**src/rtl/operand_fwd_ctrl_pkg.sv**
```systemverilog
// Shared types for the operand forwarding path: select encoding used by both
// this controller and the ALU operand mux, plus the per-stage tracking entry.
// Optional statistics counters are enabled with FWD_STATS_EN (see top).
package types_pkg;

  localparam int RW_DEFAULT = 4;
  // Tracking entries hold up to RW_MAX index bits so one struct serves any RW.
  localparam int RW_MAX     = 8;

  typedef enum logic [1:0] {
    A_SEL = 2'b00,  // register file
    C_SEL = 2'b01,  // EX-stage result
    B_SEL = 2'b10   // MEM-stage result
  } fwd_sel_e;

  typedef struct packed {
    logic              valid;
    logic [RW_MAX-1:0] rd;
    logic              wr;
    logic              load;
  } stage_entry_t;

endpackage

```
**src/rtl/operand_fwd_ctrl_if.sv**
```systemverilog
// Decode-side bus of the forwarding controller. master = decode/pipeline,
// slave = operand_fwd_ctrl. Counter signals exist only with FWD_STATS_EN.
interface operand_fwd_ctrl_if
  import types_pkg::*;
#(
  parameter int RW = RW_DEFAULT
);
  logic          id_valid;
  logic [RW-1:0] id_rs1;
  logic [RW-1:0] id_rs2;
  logic [RW-1:0] id_rd;
  logic          id_wr_en;
  logic          id_is_load;
  logic          ex_flush;
  logic [1:0]    sel_a;
  logic [1:0]    sel_b;
  logic          stall;
`ifdef FWD_STATS_EN
  logic [15:0]   fwd_count;
  logic [15:0]   stall_count;
`endif

  modport master (
    output id_valid, id_rs1, id_rs2, id_rd, id_wr_en, id_is_load, ex_flush,
    input  sel_a, sel_b, stall
`ifdef FWD_STATS_EN
    , input fwd_count, stall_count
`endif
  );

  modport slave (
    input  id_valid, id_rs1, id_rs2, id_rd, id_wr_en, id_is_load, ex_flush,
    output sel_a, sel_b, stall
`ifdef FWD_STATS_EN
    , output fwd_count, stall_count
`endif
  );
endinterface

```
**src/rtl/operand_fwd_ctrl_fwd_match.sv**
```systemverilog
// Combinational comparator: does a tracked stage entry produce the value a
// source operand reads? Index 0 is never matched when ZERO_REG is set.
module fwd_match
  import types_pkg::*;
#(
  parameter int RW       = RW_DEFAULT,
  parameter int ZERO_REG = 1
) (
  input  stage_entry_t  entry,
  input  logic [RW-1:0] src,
  output logic          match
);
  logic src_zero;

  assign src_zero = (ZERO_REG != 0) && (src == '0);
  assign match    = entry.valid & entry.wr & (entry.rd == RW_MAX'(src)) & ~src_zero;
endmodule

```
**src/rtl/operand_fwd_ctrl.sv**
```systemverilog
// Operand forwarding controller: tracks EX/MEM destinations, drives the 2-bit
// operand mux selects and a one-cycle load-use stall.
// Build option FWD_STATS_EN adds fwd_count / stall_count on the bus.
module operand_fwd_ctrl
  import types_pkg::*;
#(
  parameter int RW       = RW_DEFAULT,
  parameter int ZERO_REG = 1
) (
  input  logic               clk,
  input  logic               rst_n,
  operand_fwd_ctrl_if.slave  bus
);
  stage_entry_t           ex_q, mem_q;
  logic [1:0][RW-1:0]     src;
  logic [1:0]             m_ex, m_mem;
  logic                   stall;
  fwd_sel_e [1:0]         sel;

  assign src[0] = bus.id_rs1;
  assign src[1] = bus.id_rs2;

  // One comparator pair per operand: against EX and against MEM.
  for (genvar g = 0; g < 2; g++) begin : g_op
    fwd_match #(.RW(RW), .ZERO_REG(ZERO_REG)) u_ex  (.entry(ex_q),  .src(src[g]), .match(m_ex[g]));
    fwd_match #(.RW(RW), .ZERO_REG(ZERO_REG)) u_mem (.entry(mem_q), .src(src[g]), .match(m_mem[g]));
  end

  // A load in EX cannot forward yet; hold decode one cycle so it reaches MEM.
  assign stall = bus.id_valid & ex_q.load & (|m_ex);

  // Per-operand select: youngest producer wins, nothing forwarded while stalled.
  always_comb begin
    for (int i = 0; i < 2; i++) begin
      sel[i] = A_SEL;
      if (bus.id_valid && !stall) begin
        if (m_ex[i] && !ex_q.load) sel[i] = C_SEL;
        else if (m_mem[i])         sel[i] = B_SEL;
      end
    end
  end

  assign bus.sel_a = sel[0];
  assign bus.sel_b = sel[1];
  assign bus.stall = stall;

  // Tracking pipeline; stall and flush both turn the EX entry into a bubble.
  always_ff @(posedge clk or negedge rst_n) begin
    if (!rst_n) begin
      ex_q  <= '0;
      mem_q <= '0;
    end else begin
      mem_q       <= ex_q;
      ex_q.valid  <= bus.id_valid & ~stall & ~bus.ex_flush;
      ex_q.rd     <= RW_MAX'(bus.id_rd);
      ex_q.wr     <= bus.id_wr_en;
      ex_q.load   <= bus.id_is_load;
    end
  end

`ifdef FWD_STATS_EN
  logic [15:0] fwd_cnt_q, stall_cnt_q;

  // Free-running wrap-around counters of forwarded operands and stall cycles.
  always_ff @(posedge clk or negedge rst_n) begin
    if (!rst_n) begin
      fwd_cnt_q   <= '0;
      stall_cnt_q <= '0;
    end else begin
      fwd_cnt_q   <= fwd_cnt_q + 16'(sel[0] != A_SEL) + 16'(sel[1] != A_SEL);
      stall_cnt_q <= stall_cnt_q + 16'(stall);
    end
  end

  assign bus.fwd_count   = fwd_cnt_q;
  assign bus.stall_count = stall_cnt_q;
`endif
endmodule

```
**src/flat_wrapper.sv**
```systemverilog
// flat-port wrapper written by rule: the top's interface ports become plain ports
module operand_fwd_ctrl_flat import types_pkg::*;
#(
  parameter int RW       = RW_DEFAULT,
  parameter int ZERO_REG = 1
)
  (clk, rst_n, bus_id_valid, bus_id_rs1, bus_id_rs2, bus_id_rd, bus_id_wr_en, bus_id_is_load, bus_ex_flush, bus_sel_a, bus_sel_b, bus_stall);
  operand_fwd_ctrl_if #(.RW(RW)) bus_i ();
  input  logic clk;
  input  logic rst_n;
  input wire logic [$bits(bus_i.id_valid)-1:0] bus_id_valid;
  input wire logic [$bits(bus_i.id_rs1)-1:0] bus_id_rs1;
  input wire logic [$bits(bus_i.id_rs2)-1:0] bus_id_rs2;
  input wire logic [$bits(bus_i.id_rd)-1:0] bus_id_rd;
  input wire logic [$bits(bus_i.id_wr_en)-1:0] bus_id_wr_en;
  input wire logic [$bits(bus_i.id_is_load)-1:0] bus_id_is_load;
  input wire logic [$bits(bus_i.ex_flush)-1:0] bus_ex_flush;
  output wire logic [$bits(bus_i.sel_a)-1:0] bus_sel_a;
  output wire logic [$bits(bus_i.sel_b)-1:0] bus_sel_b;
  output wire logic [$bits(bus_i.stall)-1:0] bus_stall;
  assign bus_i.id_valid = bus_id_valid;
  assign bus_i.id_rs1 = bus_id_rs1;
  assign bus_i.id_rs2 = bus_id_rs2;
  assign bus_i.id_rd = bus_id_rd;
  assign bus_i.id_wr_en = bus_id_wr_en;
  assign bus_i.id_is_load = bus_id_is_load;
  assign bus_i.ex_flush = bus_ex_flush;
  assign bus_sel_a = bus_i.sel_a;
  assign bus_sel_b = bus_i.sel_b;
  assign bus_stall = bus_i.stall;
  operand_fwd_ctrl #(.RW(RW), .ZERO_REG(ZERO_REG)) u_core (.clk(clk), .rst_n(rst_n), .bus(bus_i));
endmodule
```
**config.mk**
```make
export PLATFORM = ihp-sg13g2
export DESIGN_NAME = operand_fwd_ctrl_flat
export DESIGN_NICKNAME = d
export VERILOG_FILES = /design/src/rtl/operand_fwd_ctrl_pkg.sv /design/src/rtl/operand_fwd_ctrl_if.sv /design/src/rtl/operand_fwd_ctrl_fwd_match.sv /design/src/rtl/operand_fwd_ctrl.sv /design/src/flat_wrapper.sv
export SDC_FILE = /design/constraint.sdc
export NUM_CORES = 1
export LEC_CHECK = 0
export BUFFER_PORTS_ARGS = -buffer_cell sg13g2_buf_1
export CORE_AREA = 35 35 98 101
export CTS_BUF_LIST = sg13g2_buf_16
export CTS_CLUSTER_SIZE = 5
export DETAILED_ROUTE_END_ITERATION = 10
export DIE_AREA = 0 0 133 136
export GPL_ROUTABILITY_DRIVEN = 0
export HOLD_SLACK_MARGIN = 0.02
export SETUP_SLACK_MARGIN = 0.15
export SLEW_MARGIN = 20
export SYNTH_ARGS = -nofsm -noshare
export SYNTH_HDL_FRONTEND = slang
export SYNTH_SLANG_ARGS = --single-unit
```
**constraint.sdc**
```tcl
create_clock -name clk -period 1.1 [get_ports clk]
set_input_delay 0.22 -clock clk [delete_from_list [all_inputs] [get_ports clk]]
set_output_delay 0.22 -clock clk [all_outputs]
set_load 0.01 [all_outputs]
```
* Word-level counts from Yosys, hierarchy flattened
Cells that the tools add are included.
Widths: inputs -> output; s select.
** Storage, ports and cells
- Logic and storage cells :: 43
- Output and inout bits :: 5
- Flip-flop bits (word level) :: 13
- Input bits :: 18
** Operators by class
- Equal/unequal tests :: 4
- Reductions and logical operators :: 8
- Bitwise logic cells :: 18
- Multiplexer cells :: 6
** Operator list (count)
- $eq 4x4->1 :: 4
- $and 1x1->1 :: 14
- $mux 2 :: 6
- $logic_not 4->1 :: 2
- $not 1->1 :: 4
- $logic_and 1x1->1 :: 3
- $logic_not 1->1 :: 2
- $reduce_or 2->1 :: 1

* Depth between registers and ports, before layout
Gate-level depths: netlist (run 1).
- Word-level depth :: 8
- Depth in mapped cells :: 4

* Modules after synthesis
From an unflattened synthesis (run 1), not the netlist that was laid out.
** Second synthesis, totals
- Cells, all modules :: 83
- Area total of the unflattened synthesis :: 1398.9 um2
** By module, submodules not included
- operand_fwd_ctrl :: instances 1, area an instance 803.8 um2, cells each 27, seq. area each 685.8 um2
- fwd_match :: instances 4, area an instance 148.8 um2, cells each 14, seq. area each 0.0 um2

* Worst setup path before layout (run 1)
No wires, ideal clock.
- Kind :: input to output
- From :: in bus_id_rs2[0]
- To :: out bus_stall
- Required time :: 0.880 ns
- Buffers on the path :: 0
- Data arrival time :: 0.726 ns
- Stages on the path :: 4
- Setup slack :: 0.154 ns
- Path through :: xor2_1 -> nor4_2 -> a22oi_1 -> nor2_1
** On the way
- Cells in the longest elaborated chain, start to end :: 5
- Elaborated cells between the ends (all ways) :: 7
- Classes of those cells :: eq/ne (1); bitwise (4); reduce/logical (2)
** Ends and longest elaborated chain
- start, declared :: line flat_wrapper.sv:13 : input wire logic [$bits(bus_i.id_rs2)-1:0] bus_id_rs2;
- $eq 4x4->1 / $logic_not 4->1 (equally long branches) :: line operand_fwd_ctrl_fwd_match.sv:16, operand_fwd_ctrl_fwd_match.sv:15
- $and 1x1->1 / $not 1->1 (equally long branches) :: line operand_fwd_ctrl_fwd_match.sv:16 : assign match = entry.valid & entry.wr & (entry.rd == RW_MAX'(src)) & ~src_zero;
- $and 1x1->1 (*) :: line operand_fwd_ctrl_fwd_match.sv:16
- $reduce_or 2->1 (*) :: line operand_fwd_ctrl.sv:30 : assign stall = bus.id_valid & ex_q.load & (|m_ex);
- $and 1x1->1 (*) :: line operand_fwd_ctrl.sv:30
- end, declared :: line flat_wrapper.sv:20 : output wire logic [$bits(bus_i.stall)-1:0] bus_stall;
Every way passes the cells marked *; elsewhere a longest branch is shown, timed or not.

* Worst setup path in the final report (run 1)
- From :: in bus_id_rs1[1]
- To :: out bus_stall
** On the way
- Cells in the longest elaborated chain, start to end :: 5
- Elaborated cells between the ends (all ways) :: 7
- Classes of those cells :: eq/ne (1); bitwise (4); reduce/logical (2)
** Ends and longest elaborated chain
- start, declared :: line flat_wrapper.sv:12 : input wire logic [$bits(bus_i.id_rs1)-1:0] bus_id_rs1;
- $eq 4x4->1 / $logic_not 4->1 (equally long branches) :: line operand_fwd_ctrl_fwd_match.sv:16, operand_fwd_ctrl_fwd_match.sv:15
- $and 1x1->1 / $not 1->1 (equally long branches) :: line operand_fwd_ctrl_fwd_match.sv:16
- $and 1x1->1 (*) :: line operand_fwd_ctrl_fwd_match.sv:16
- $reduce_or 2->1 (*) :: line operand_fwd_ctrl.sv:30
- $and 1x1->1 (*) :: line operand_fwd_ctrl.sv:30
Marked as above.

==> results by group, run 1 <==
STA
  – Setup TNS: -470.5 ps
  – Slew margin rel.: 91.41%
  – Final Hold Fails: 0
  – Skew final: 0.3919 ps
  – Max Freq: 811.2 MHz
  – Tcrit/Tclk final: 112.1%
  – Least-Margin Pin Slew: 215.4 ps
  – Slew Viols, Final: 0
  – Unrepaired setup endpoints after global routing: yes
  – Clock period minus worst slack: 1233 ps
  – Setup ws final: -132.8 ps
  – Max-fanout violation count: 0
  – Final setup vio count: 5

Floorplanning
  – Die Wd: 133 um
  – Ports: 23
  – Die height: 136 um
  – Initial Util: 30.73%
  – Die Area: 18090 um^2
  – Core region area: 3803 um^2
  – Rows: 16
  – N_taps: 0

Pwr
  – P_int: 1094 uW
  – Switch Pwr: 192.5 uW
  – Pwr Density: 792.2 nW/um^2
  – Lkg Pwr: 0.1431 uW
  – Comb power frac: 7.0%
  – VDD IR-drop max: 0.004175 V
  – Switching Share: 14.96%
  – Sequential power share: 51.7%
  – Clk pwr share: 41.2%

Yosys
  – Top FF cell, synth: dfrbpq_1
  – Yosys warns: 1
  – Top cell type's share of synthesized area: 54.50%
  – Mapped Cells: 58
  – Largest cells by area after synthesis: dfrbpq_1 55%, xor2_1 17%, nor4_2 5.6%
  – FF+latch count, synth: 13
  – Synth top cells by count: 14 x xor2_1, 13 x dfrbpq_1, 7 x nor3_1
  – Netlist cell types: 15
  – Mean Syn Cell Area: 20.15 um^2
  – Synth Net Count: 76
  – Synth Cell Area: 1168 um^2
  – Dominant cell by count in the synthesized netlist: xor2_1
  – Seq/Total Area, Yosys: 54.50%
  – Area leader, netlist: dfrbpq_1

Finish
  – Layout area overhead: 38.98%
  – Nets@finish: 118
  – Finished Layout Cells: 99
  – Filler cells: 244
  – N_diodes: 0
  – Share of cells above drive strength 1: 21.21%

Worst hold path
  – Worst Hold Endpoint: u_core.ex_q[2]
  – Hold WC Path Type: primary input to register
  – Min-Delay Startpoint: bus_id_rd[0]
  – Hold Crit Depth: 1

Run
  – Max Cap Violations: 0

Drt
  – # DRC: 0
  – Vias after detailed routing: 567
  – DR WL/cell: 30.72 um
  – Via density: 5.727
  – ANT nets after route: 0
  – Pre-antenna DRT Iters: 4
  – Routed wire length: 3041 um
  – DR iter-0 viols: 12

Place
  – IO Port Bufs: 22
  – Placed Cells: 91
  – Dpl hpwl: 2453 um

Run status
  – Status: complete, but fails checks
  – Failing checks: setup timing

Critical path
  – R2R depth: 6
  – Worst Path Buf+Inv: 3
  – Worst-path cell chain: buf_1, xor2_1, nor4_2, buf_1, a22oi_1, nor2_1, buf_2
  – Worst setup EP type: primary output
  – Cell mode on critical path: buf_1
  – Startpoint Class: primary input
  – Reg2reg setup slack: 120 ps
  – Largest stage delay, worst path: 220 ps
  – Family with the most delay on the worst path: buffers and inverters
  – Worst setup path category: primary input to primary output
  – Worst Path Max Fanout: 4
  – CP max stage cell: nor4_2
  – Reg2reg end: u_core.ex_q[10]
  – WP data required: 880 ps
  – FF-to-FF Start: u_core.ex_q[3]
  – Worst path arrival time: 1010 ps

GRT
  – Vias in the first global route: 592
  – Antenna violations before repair: 0
  – Largest net degree at the start of global routing: 9
  – First-pass GRT wire length: 4334 um
  – Grt total ovfl: 0
  – GRT Overall Usage: 2.336%

CTS
  – Maximum clock path buffer count: 2
  – CTS sink count: 13
  – Reg clk slew, reported paths: 20 ps
  – CTS tree: built
  – Clock root cell: buf_16
  – Worst skew pair latency: 120 ps
  – Htree depth: 1
  – Post-CTS Hold Buffers: 0
  – CTS Buf Count: 3
worst max path at each step:
stage | from | endpoint | slack (ps) | cells past startpoint
global route | u_core.ex_q[3] | bus_sel_a[1] | -180 | 5
floorplan | bus_id_rs2[0] | bus_stall | 150 | 4
CTS | u_core.ex_q[3] | bus_sel_a[1] | -110 | 5
detailed placement | bus_id_rs2[0] | bus_sel_a[1] | -120 | 6
global placement | bus_id_rs2[2] | bus_sel_a[1] | -90 | 6
finish | bus_id_rs1[1] | bus_stall | -130 | 7
registers in the layout, summed over array words and instances (netlist names):
register and flops:
u_core.ex_q 7, u_core.mem_q 6
logic make-up (layout without fill, tap and decap cells):
logic type | after synthesis | after routing | share of synthesized area, %
compound gates | 4 | 4 | 4.034
xor+xnor | 14 | 14 | 17.39
buf+inv | 2 | 43 | 0.9317
flops | 13 | 13 | 54.50
simple gates | 25 | 25 | 23.14
per-stage QoR:
| stage | utilization [%] | hold slack (ps) | worst slack [ps] | total power [uW] | area (um^2) |
|---|---|---|---|---|---|
| after floorplan | - | 193.1 | 153.9 | 702.9 | 1168 |
| after global placement | 37.07 | 196.1 | -94.56 | 745.4 | 1410 |
| after detailed placement | 37.07 | 199.3 | -119.4 | 749.1 | 1410 |
| after CTS | 42.08 | 172.8 | -111.3 | 1288 | 1600 |
| after global routing | 42.70 | 170.3 | -179.8 | 1318 | 1624 |
| final | 42.70 | 179.1 | -132.8 | 1286 | 1624 |
power by group through the flow:
stage / clock network [uW] / registers, uW / logic [uW]
2_1_floorplan: 0 / 663 / 40.1
3_3_place_gp: 0 / 665 / 80.1
3_5_place_dp: 0 / 666 / 82.7
4_1_cts: 536 / 665 / 87.8
5_1_grt: 551 / 668 / 98.8
6_report: 531 / 666 / 90.4
layout by cell type (no fill, tap or decap), drive strengths merged:
cell    netlist  routed
nand2         2       2
a22oi         1       1
and4          2       2
and2          2       2
buf           0      40
a21o          1       1
nor4          6       6
dfrbpq       13      13
nor3          7       7
o21ai         1       1
nand3         2       2
a221oi        1       1
xor2         14      14
inv           2       3
nor2          4       4
worst register-to-register path, delay by kind of cell, from the launching register on:
family / cells / stage delay, ps
simple gates: 2 / 290
buf+inv: 2 / 210
xor+xnor: 1 / 110
flops: 1 / 190
compound gates: 1 / 70
what timing repair did:
action	4_1_cts	5_1_grt
setup endpoints to repair	6	6
pin swaps	8	2
setup buffers	3	1
hold endpoints to repair	0	0
resized for setup	11	3
cell type report:
type | count | area [um^2] | share of cell area, %
Sequential cell | 13 | 642.3 | 39.55
Multi-Input combinational cell | 43 | 546.1 | 33.63
Timing Repair Buffer | 37 | 283.0 | 17.43
Clock buffer | 3 | 136.1 | 8.380
Inverter | 2 | 10.89 | 0.6704
Clock inverter | 1 | 5.443 | 0.3352
metal layers:
layer	up-vias	wire (um)	global-route usage (%)
Metal5	-	0	0
Metal4	0	32	0
Metal3	12	1593	4.143
Metal2	255	1415	5.325
Metal1	300	-	-
(Power assumes the default switching activity.)
==> inputs of run 2 (changes only) <==
--- a/config.mk
+++ b/config.mk
@@ -17,4 +17,5 @@
 export SLEW_MARGIN = 20
 export SYNTH_ARGS = -nofsm -noshare
 export SYNTH_HDL_FRONTEND = slang
+export SYNTH_HIERARCHICAL = 1
 export SYNTH_SLANG_ARGS = --single-unit
==> run 2 against run 1 <==
The flow still finishes with violations (setup timing). Critical path depth is the same. Flip-flop and latch count is the same. Setup slack gained 42 ps. First-iteration DRC count grew to 4.2 times the previous value. Sequential share of layout area shrank 3.9 points. Clock-buffer cell count is the same. Combinational power shrank 8.3%. Wire length shrank 6.6%.
==> results by group, run 2 <==
Floorplanning
  – Die Wd: 133 um (unchanged)
  – Rows: 16 (unchanged)
  – N_taps: 0 (unchanged)
  – Die Area: 18090 um^2 (unchanged)
  – Initial Util: 35.50% (was 30.73%)
  – Core region area: 3803 um^2 (unchanged)
  – Die height: 136 um (unchanged)
  – Ports: 23 (unchanged)

Pwr
  – Pwr Density: 699.7 nW/um^2 (was 792.2 nW/um^2)
  – Lkg Pwr: 0.1325 uW (was 0.1431 uW)
  – VDD IR-drop max: 0.007678 V (was 0.004175 V)

Drt
  – Via density: 5.048 (was 5.727)
  – Routed wire length: 2839 um (was 3041 um)
  – DR iter-0 viols: 50 (was 12)
  – Vias after detailed routing: 636 (was 567)
  – DR WL/cell: 22.53 um (was 30.72 um)
  – # DRC: 0 (unchanged)
  – ANT nets after route: 0 (unchanged)
  – Pre-antenna DRT Iters: 2 (was 4)

Place
  – Placed Cells: 121 (was 91)
  – IO Port Bufs: 22 (unchanged)
  – Dpl hpwl: 2417 um (was 2453 um)

GRT
  – GRT Metal3 Usage: 3.303% (was 4.143%)
  – Grt total ovfl: 0 (unchanged)
  – GRT Overall Usage: 2.131% (was 2.336%)
  – Grt Metal2 use: 5.477% (was 5.325%)
  – Vias in the first global route: 666 (was 592)
  – First-pass GRT wire length: 4168 um (was 4334 um)
  – Largest net degree at the start of global routing: 9 (unchanged)
  – Busiest grt layer: Metal2 (unchanged)
  – Antenna violations before repair: 0 (unchanged)
  – Metal4 usage: 0% (unchanged)

Finish
  – Nets@finish: 145 (was 118)
  – Core Util, Final: 48.14% (was 42.70%)
  – N_diodes: 0 (unchanged)
  – Commonest non-fill, non-tap cell in the layout: tielo (was buf_1)
  – Share of cells above drive strength 1: 26.19% (was 21.21%)
  – Finished Layout Cells: 126 (was 99)
  – Top Registers: u_core/ex_q x7, u_core/mem_q x6 (was u_core.ex_q x7, u_core.mem_q x6)
  – Most frequent cells in the layout: 16 x tielo, 15 x buf_1, 12 x nor2_1, 12 x xnor2_1, 10 x buf_2 (was 29 x buf_1, 14 x xor2_1, 10 x dfrbpq_1)
  – Layout area overhead: 35.62% (was 38.98%)
  – Max reg flops: 7 (unchanged)
  – Reg with most FFs: u_core/ex_q (was u_core.ex_q)

Run
  – Max Cap Violations: 0 (unchanged)

Critical path
  – Family with the most delay on the worst path: simple AND/OR/NAND/NOR gates (was buffers and inverters)
  – Worst-path cell chain: nand2_2, nor3_2, nand4_1, a21oi_2, o21ai_1, nor2_1, buf_2 (was buf_1, xor2_1, nor4_2, buf_1, a22oi_1, nor2_1, buf_2)
  – Worst path arrival time: 970 ps (was 1010 ps)
  – Startpoint Class: register (was primary input)
  – Worst setup path category: register to primary output (was primary input to primary output)
  – Worst setup EP type: primary output (unchanged)
  – Largest stage delay, worst path: 190 ps (was 220 ps)
  – CP max stage cell: dfrbpq_2 (was nor4_2)
  – WP data required: 880 ps (about the same)
  – Worst Path Buf+Inv: 1 (was 3)
  – Worst Path Max Fanout: 4 (unchanged)

Yosys
  – Synth Cell Area: 1350 um^2 (was 1168 um^2)
  – Mean Syn Cell Area: 16.46 um^2 (was 20.15 um^2)
  – Mapped Cells: 82 (was 58)
  – Yosys warns: 8 (was 1)

STA
  – Slew margin rel.: 91.82% (was 91.41%)
  – Hold slack final: 180.2 ps (was 179.1 ps)
  – Max Freq: 839.8 MHz (was 811.2 MHz)
  – Final Hold Fails: 0 (unchanged)
  – Unrepaired setup endpoints after global routing: yes (unchanged)
  – Slew Viols, Final: 0 (unchanged)
  – Skew final: 0.8145 ps (was 0.3919 ps)
  – Tcrit/Tclk final: 108.2% (was 112.1%)
  – Clock period minus worst slack: 1191 ps (was 1233 ps)
  – Final setup vio count: 5 (unchanged)
  – Setup ws final: -90.75 ps (was -132.8 ps)
  – Max-fanout violation count: 0 (unchanged)
  – Least-Margin Pin Slew: 205.1 ps (was 215.4 ps)

Run status
  – Status: complete, but fails checks (unchanged)
  – Failing checks: setup timing (unchanged)

CTS
  – Clock root cell: buf_16 (unchanged)
  – Htree depth: 1 (unchanged)
  – Worst skew pair latency: 120 ps (about the same)
  – Post-CTS Hold Buffers: 0 (unchanged)
  – CTS Buf Count: 3 (unchanged)
  – CTS tree: built (unchanged)
  – Reg clk slew, reported paths: 20 ps (about the same)
  – Maximum clock path buffer count: 2 (unchanged)
  – CTS sink count: 13 (unchanged)

Worst hold path
  – Hold WC Path Type: primary input to register (unchanged)
==> run 2: cell count changes in the layout (fill, tap and decap cells not counted), sizes merged, moves of 4 or more <==
cell	delta
tielo	+16
xor2	-14
buf	-12
xnor2	+12
nor2	+9
a21oi	+6
nor4	-6
and2	+5
nand4	+4
o21ai	+4
==> run 2: path summary, 6_finish.rpt <==
path / slack, ps / depth (start not counted) / from / end
worst max-delay path: -90 / 7 / u_core/ex_q[10] / bus_stall
worst min-delay path: 180 / 1 / bus_id_wr_en / u_core/ex_q[1]
worst max register to register: 140 / 7 / u_core/ex_q[10] / u_core/ex_q[10]
worst min register to register: 220 / 0 / u_core/ex_q[1] / u_core/mem_q[1]
max in group asynchronous: 500 / 2 / rst_n / u_core/ex_q[5]
min in group asynchronous: 430 / 1 / rst_n / u_core/ex_q[1]
==> run 2: repair_timing <==
action	4_1_cts	5_1_grt
pin swaps	8	5
setup buffers	1	0
setup endpoints to repair	6	6
gates resized for setup	18	2
==> run 2: layout make-up <==
cell class	count	area (um^2)
tie	16	116.1
timing repair buffer	25	199.6
sequential	13	653.2
multi-input combinational	67	714.9
inverter	1	5.443
fill	229	1972
clock buffer	3	136.1
clock inverter	1	5.443
==> run 2: metal layers <==
layer / routed length [um] / vias to the layer above
Metal4: 0 / 0
Metal1: - / 362
Metal5: 0 / -
Metal3: 1208 / 0
Metal2: 1630 / 274
==> run 2: metrics by stage <==
stage / setup TNS (ps) / power (uW) / cell area (um^2) / setup slack, ps
finish: -311.5 / 1281 / 1831 / -90.75
global route: -693.3 / 1317 / 1831 / -188.4
CTS: -433.7 / 1285 / 1827 / -120.6
detailed placement: -706.9 / 748.0 / 1640 / -197.4
global placement: -560.8 / 745.8 / 1640 / -151.9
floorplan: 0 / 711.0 / 1464 / 153.9
==> run 2: where the power goes <==
part | switching, uW | internal, uW | total [uW]
Sequential | 15.6 | 658 | 674
Combinational | 44.1 | 38.8 | 82.9
Clock | 125 | 399 | 524
Total | 185 | 1100 | 1280
==> inputs of run 3 (changes only) <==
--- a/config.mk
+++ b/config.mk
@@ -6,13 +6,16 @@
 export NUM_CORES = 1
 export LEC_CHECK = 0
 export BUFFER_PORTS_ARGS = -buffer_cell sg13g2_buf_1
-export CORE_AREA = 35 35 98 101
+export CELL_PAD_IN_SITES_DETAIL_PLACEMENT = 2
+export CELL_PAD_IN_SITES_GLOBAL_PLACEMENT = 2
+export CORE_MARGIN = 35
+export CORE_UTILIZATION = 33
 export CTS_BUF_LIST = sg13g2_buf_16
 export CTS_CLUSTER_SIZE = 5
 export DETAILED_ROUTE_END_ITERATION = 10
-export DIE_AREA = 0 0 133 136
 export GPL_ROUTABILITY_DRIVEN = 0
 export HOLD_SLACK_MARGIN = 0.02
+export PLACE_DENSITY_LB_ADDON = 0.1
 export SETUP_SLACK_MARGIN = 0.15
 export SLEW_MARGIN = 20
 export SYNTH_ARGS = -nofsm -noshare
==> run 3 against run 2 <==
The run still ends with setup timing unresolved. Non-clock buffer count grew 1. Clock skew is 0.72 ps higher. Power increased by 1.4%. Critical path type unchanged.
==> results by group, run 3 (synthesis results as in run 2) <==
Run status
  – Status: complete, but fails checks (unchanged)
  – Failing checks: setup timing (unchanged)

Critical path
  – Worst path arrival time: 1020 ps (was 970 ps)
  – Worst Path Buf+Inv: 1 (unchanged)
  – Worst setup path category: register to primary output (unchanged)
  – Startpoint Class: register (unchanged)
  – Worst Path Max Fanout: 4 (unchanged)
  – CP max stage cell: dfrbpq_2 (unchanged)
  – Family with the most delay on the worst path: simple AND/OR/NAND/NOR gates (unchanged)
  – Worst setup EP type: primary output (unchanged)
  – Largest stage delay, worst path: 200 ps (was 190 ps)
  – Worst-path cell chain: nand2_2, nor3_2, nand4_1, a21oi_2, o21ai_1, nor2_1, buf_2 (unchanged)
  – WP data required: 880 ps (about the same)

Drt
  – # DRC: 0 (unchanged)
  – Metal3 WL: 1573 um (was 1208 um)
  – Metal4 wire len: 77 um (was 0 um)
  – Pre-antenna DRT Iters: 4 (was 2)
  – DRT Metal2 WL: 1971 um (was 1630 um)
  – Routed wire length: 3622 um (was 2839 um)
  – Via density: 5.205 (was 5.048)
  – DR iter-0 viols: 14 (was 50)
  – Vias after detailed routing: 661 (was 636)
  – ANT nets after route: 0 (unchanged)
  – DR WL/cell: 28.52 um (was 22.53 um)

Finish
  – N_diodes: 0 (unchanged)
  – Commonest non-fill, non-tap cell in the layout: tielo (unchanged)
  – Post-Layout Inst Area: 1838 um^2 (was 1831 um^2)
  – Filler cells: 260 (was 229)
  – Nets@finish: 146 (was 145)
  – Most frequent cells in the layout: 16 x tielo, 15 x buf_1, 12 x nor2_1, 12 x xnor2_1, 11 x buf_2 (was 16 x tielo, 15 x buf_1, 12 x nor2_1, 12 x xnor2_1, 10 x buf_2)
  – Share of cells above drive strength 1: 24.41% (was 26.19%)
  – Top Registers: u_core/ex_q x7, u_core/mem_q x6 (unchanged)
  – Layout area overhead: 36.16% (was 35.62%)
  – Max reg flops: 7 (unchanged)
  – Reg with most FFs: u_core/ex_q (unchanged)

STA
  – Slew Viols, Final: 0 (unchanged)
  – Tcrit/Tclk final: 112.7% (was 108.2%)
  – Setup ws final: -139.9 ps (was -90.75 ps)
  – Final Hold Fails: 0 (unchanged)
  – Least-Margin Pin Slew: 166.4 ps (was 205.1 ps)
  – Setup TNS: -547.2 ps (was -311.5 ps)
  – Unrepaired setup endpoints after global routing: yes (unchanged)
  – Slew margin rel.: 93.36% (was 91.82%)
  – Final setup vio count: 5 (unchanged)
  – Clock period minus worst slack: 1240 ps (was 1191 ps)
  – Skew final: 1.530 ps (was 0.8145 ps)
  – Max Freq: 806.5 MHz (was 839.8 MHz)
  – Max-fanout violation count: 0 (unchanged)

Pwr
  – Pwr Density: 706.5 nW/um^2 (was 699.7 nW/um^2)
  – Lkg Pwr: 0.1314 uW (was 0.1325 uW)
  – VDD IR-drop max: 0.007690 V (was 0.007678 V)

CTS
  – Post-CTS Hold Buffers: 0 (unchanged)
  – Maximum clock path buffer count: 2 (unchanged)
  – Clock root cell: buf_16 (unchanged)
  – Reg clk slew, reported paths: 20 ps (about the same)
  – CTS tree: built (unchanged)
  – CTS Buf Count: 3 (unchanged)
  – Htree depth: 1 (unchanged)
  – Worst skew pair latency: 120 ps (about the same)
  – CTS sink count: 13 (unchanged)

Floorplanning
  – Die Wd: 134.0 um (was 133 um)
  – N_taps: 0 (unchanged)
  – Core region area: 3861 um^2 (was 3803 um^2)
  – Ports: 23 (unchanged)
  – Die height: 134.0 um (was 136 um)
  – Rows: 16 (unchanged)
  – Initial Util: 34.96% (was 35.50%)
  – Die Area: 17950 um^2 (was 18090 um^2)

GRT
  – Vias in the first global route: 719 (was 666)
  – GRT Overall Usage: 2.788% (was 2.131%)
  – Largest net degree at the start of global routing: 8 (was 9)
  – Antenna violations before repair: 0 (unchanged)
  – Grt total ovfl: 0 (unchanged)
  – First-pass GRT wire length: 5205 um (was 4168 um)

Place
  – Area after DPL: 1647 um^2 (was 1640 um^2)
  – Dpl hpwl: 2955 um (was 2417 um)
  – IO Port Bufs: 22 (unchanged)

Worst hold path
  – Hold WC Path Type: primary input to register (unchanged)

Run
  – Max Cap Violations: 0 (unchanged)
[run 3: what timing repair did]
action	CTS	global route
setup buffers	0	1
pin swaps	6	8
cloned	0	0
resized for setup	13	5
endpoints found under the hold margin	0	0
setup endpoints to repair	6	6
[run 3: routing by layer]
| layer | track usage (%) | up-vias | part of all wire, % |
|---|---|---|---|
| Metal3 | 4.610 | 12 | 43 |
| Metal1 | - | 364 | - |
| Metal2 | 6.766 | 285 | 54 |
| Metal5 | 0 | - | 0 |
| Metal4 | 0 | 0 | 2.1 |
[run 3: cell type report]
cell class              instances  area (um^2)  share of cell area (%)
tie cells                      16        116.1                   6.318
flip-flops and latches         13        645.9                   35.14
clock inverters                 1        5.443                  0.2961
repair buffers                 26        208.7                   11.35
inverters                       1        5.443                  0.2961
multi-input cells              67        720.3                   39.19
clock buffers                   3        136.1                   7.404
[run 3: where the power goes]
part	total, uW	switching (uW)	internal, uW
clock	537	137	400
combinational	90.9	51.2	39.7
sequential	671	16.2	654
[run 3: path summary, 6_finish.rpt]
check	from	cells past startpoint	slack [ps]	to
max	u_core/ex_q[10]	7	-140	bus_stall
min	bus_id_rd[0]	1	180	u_core/ex_q[2]
max reg2reg	u_core/ex_q[10]	7	90	u_core/ex_q[10]
min reg2reg	u_core/ex_q[3]	0	230	u_core/mem_q[3]
max in group asynchronous	rst_n	2	510	u_core/mem_q[1]
min in group asynchronous	rst_n	1	390	u_core/ex_q[2]
[run 3: stage by stage]
step                      instances  setup slack [ps]  hold WS [ps]  util (%)  power [uW]
final                           127            -139.9         178.6     47.60        1299
after global routing            127            -214.1         172.2     47.60        1332
after CTS                       126            -152.2         173.0     47.09        1301
after detailed placement        122            -227.6         234.6     42.67       753.0
after global placement          122            -207.4         229.3     42.67       747.4
after floorplan                  97             153.9         217.6         -       711.0
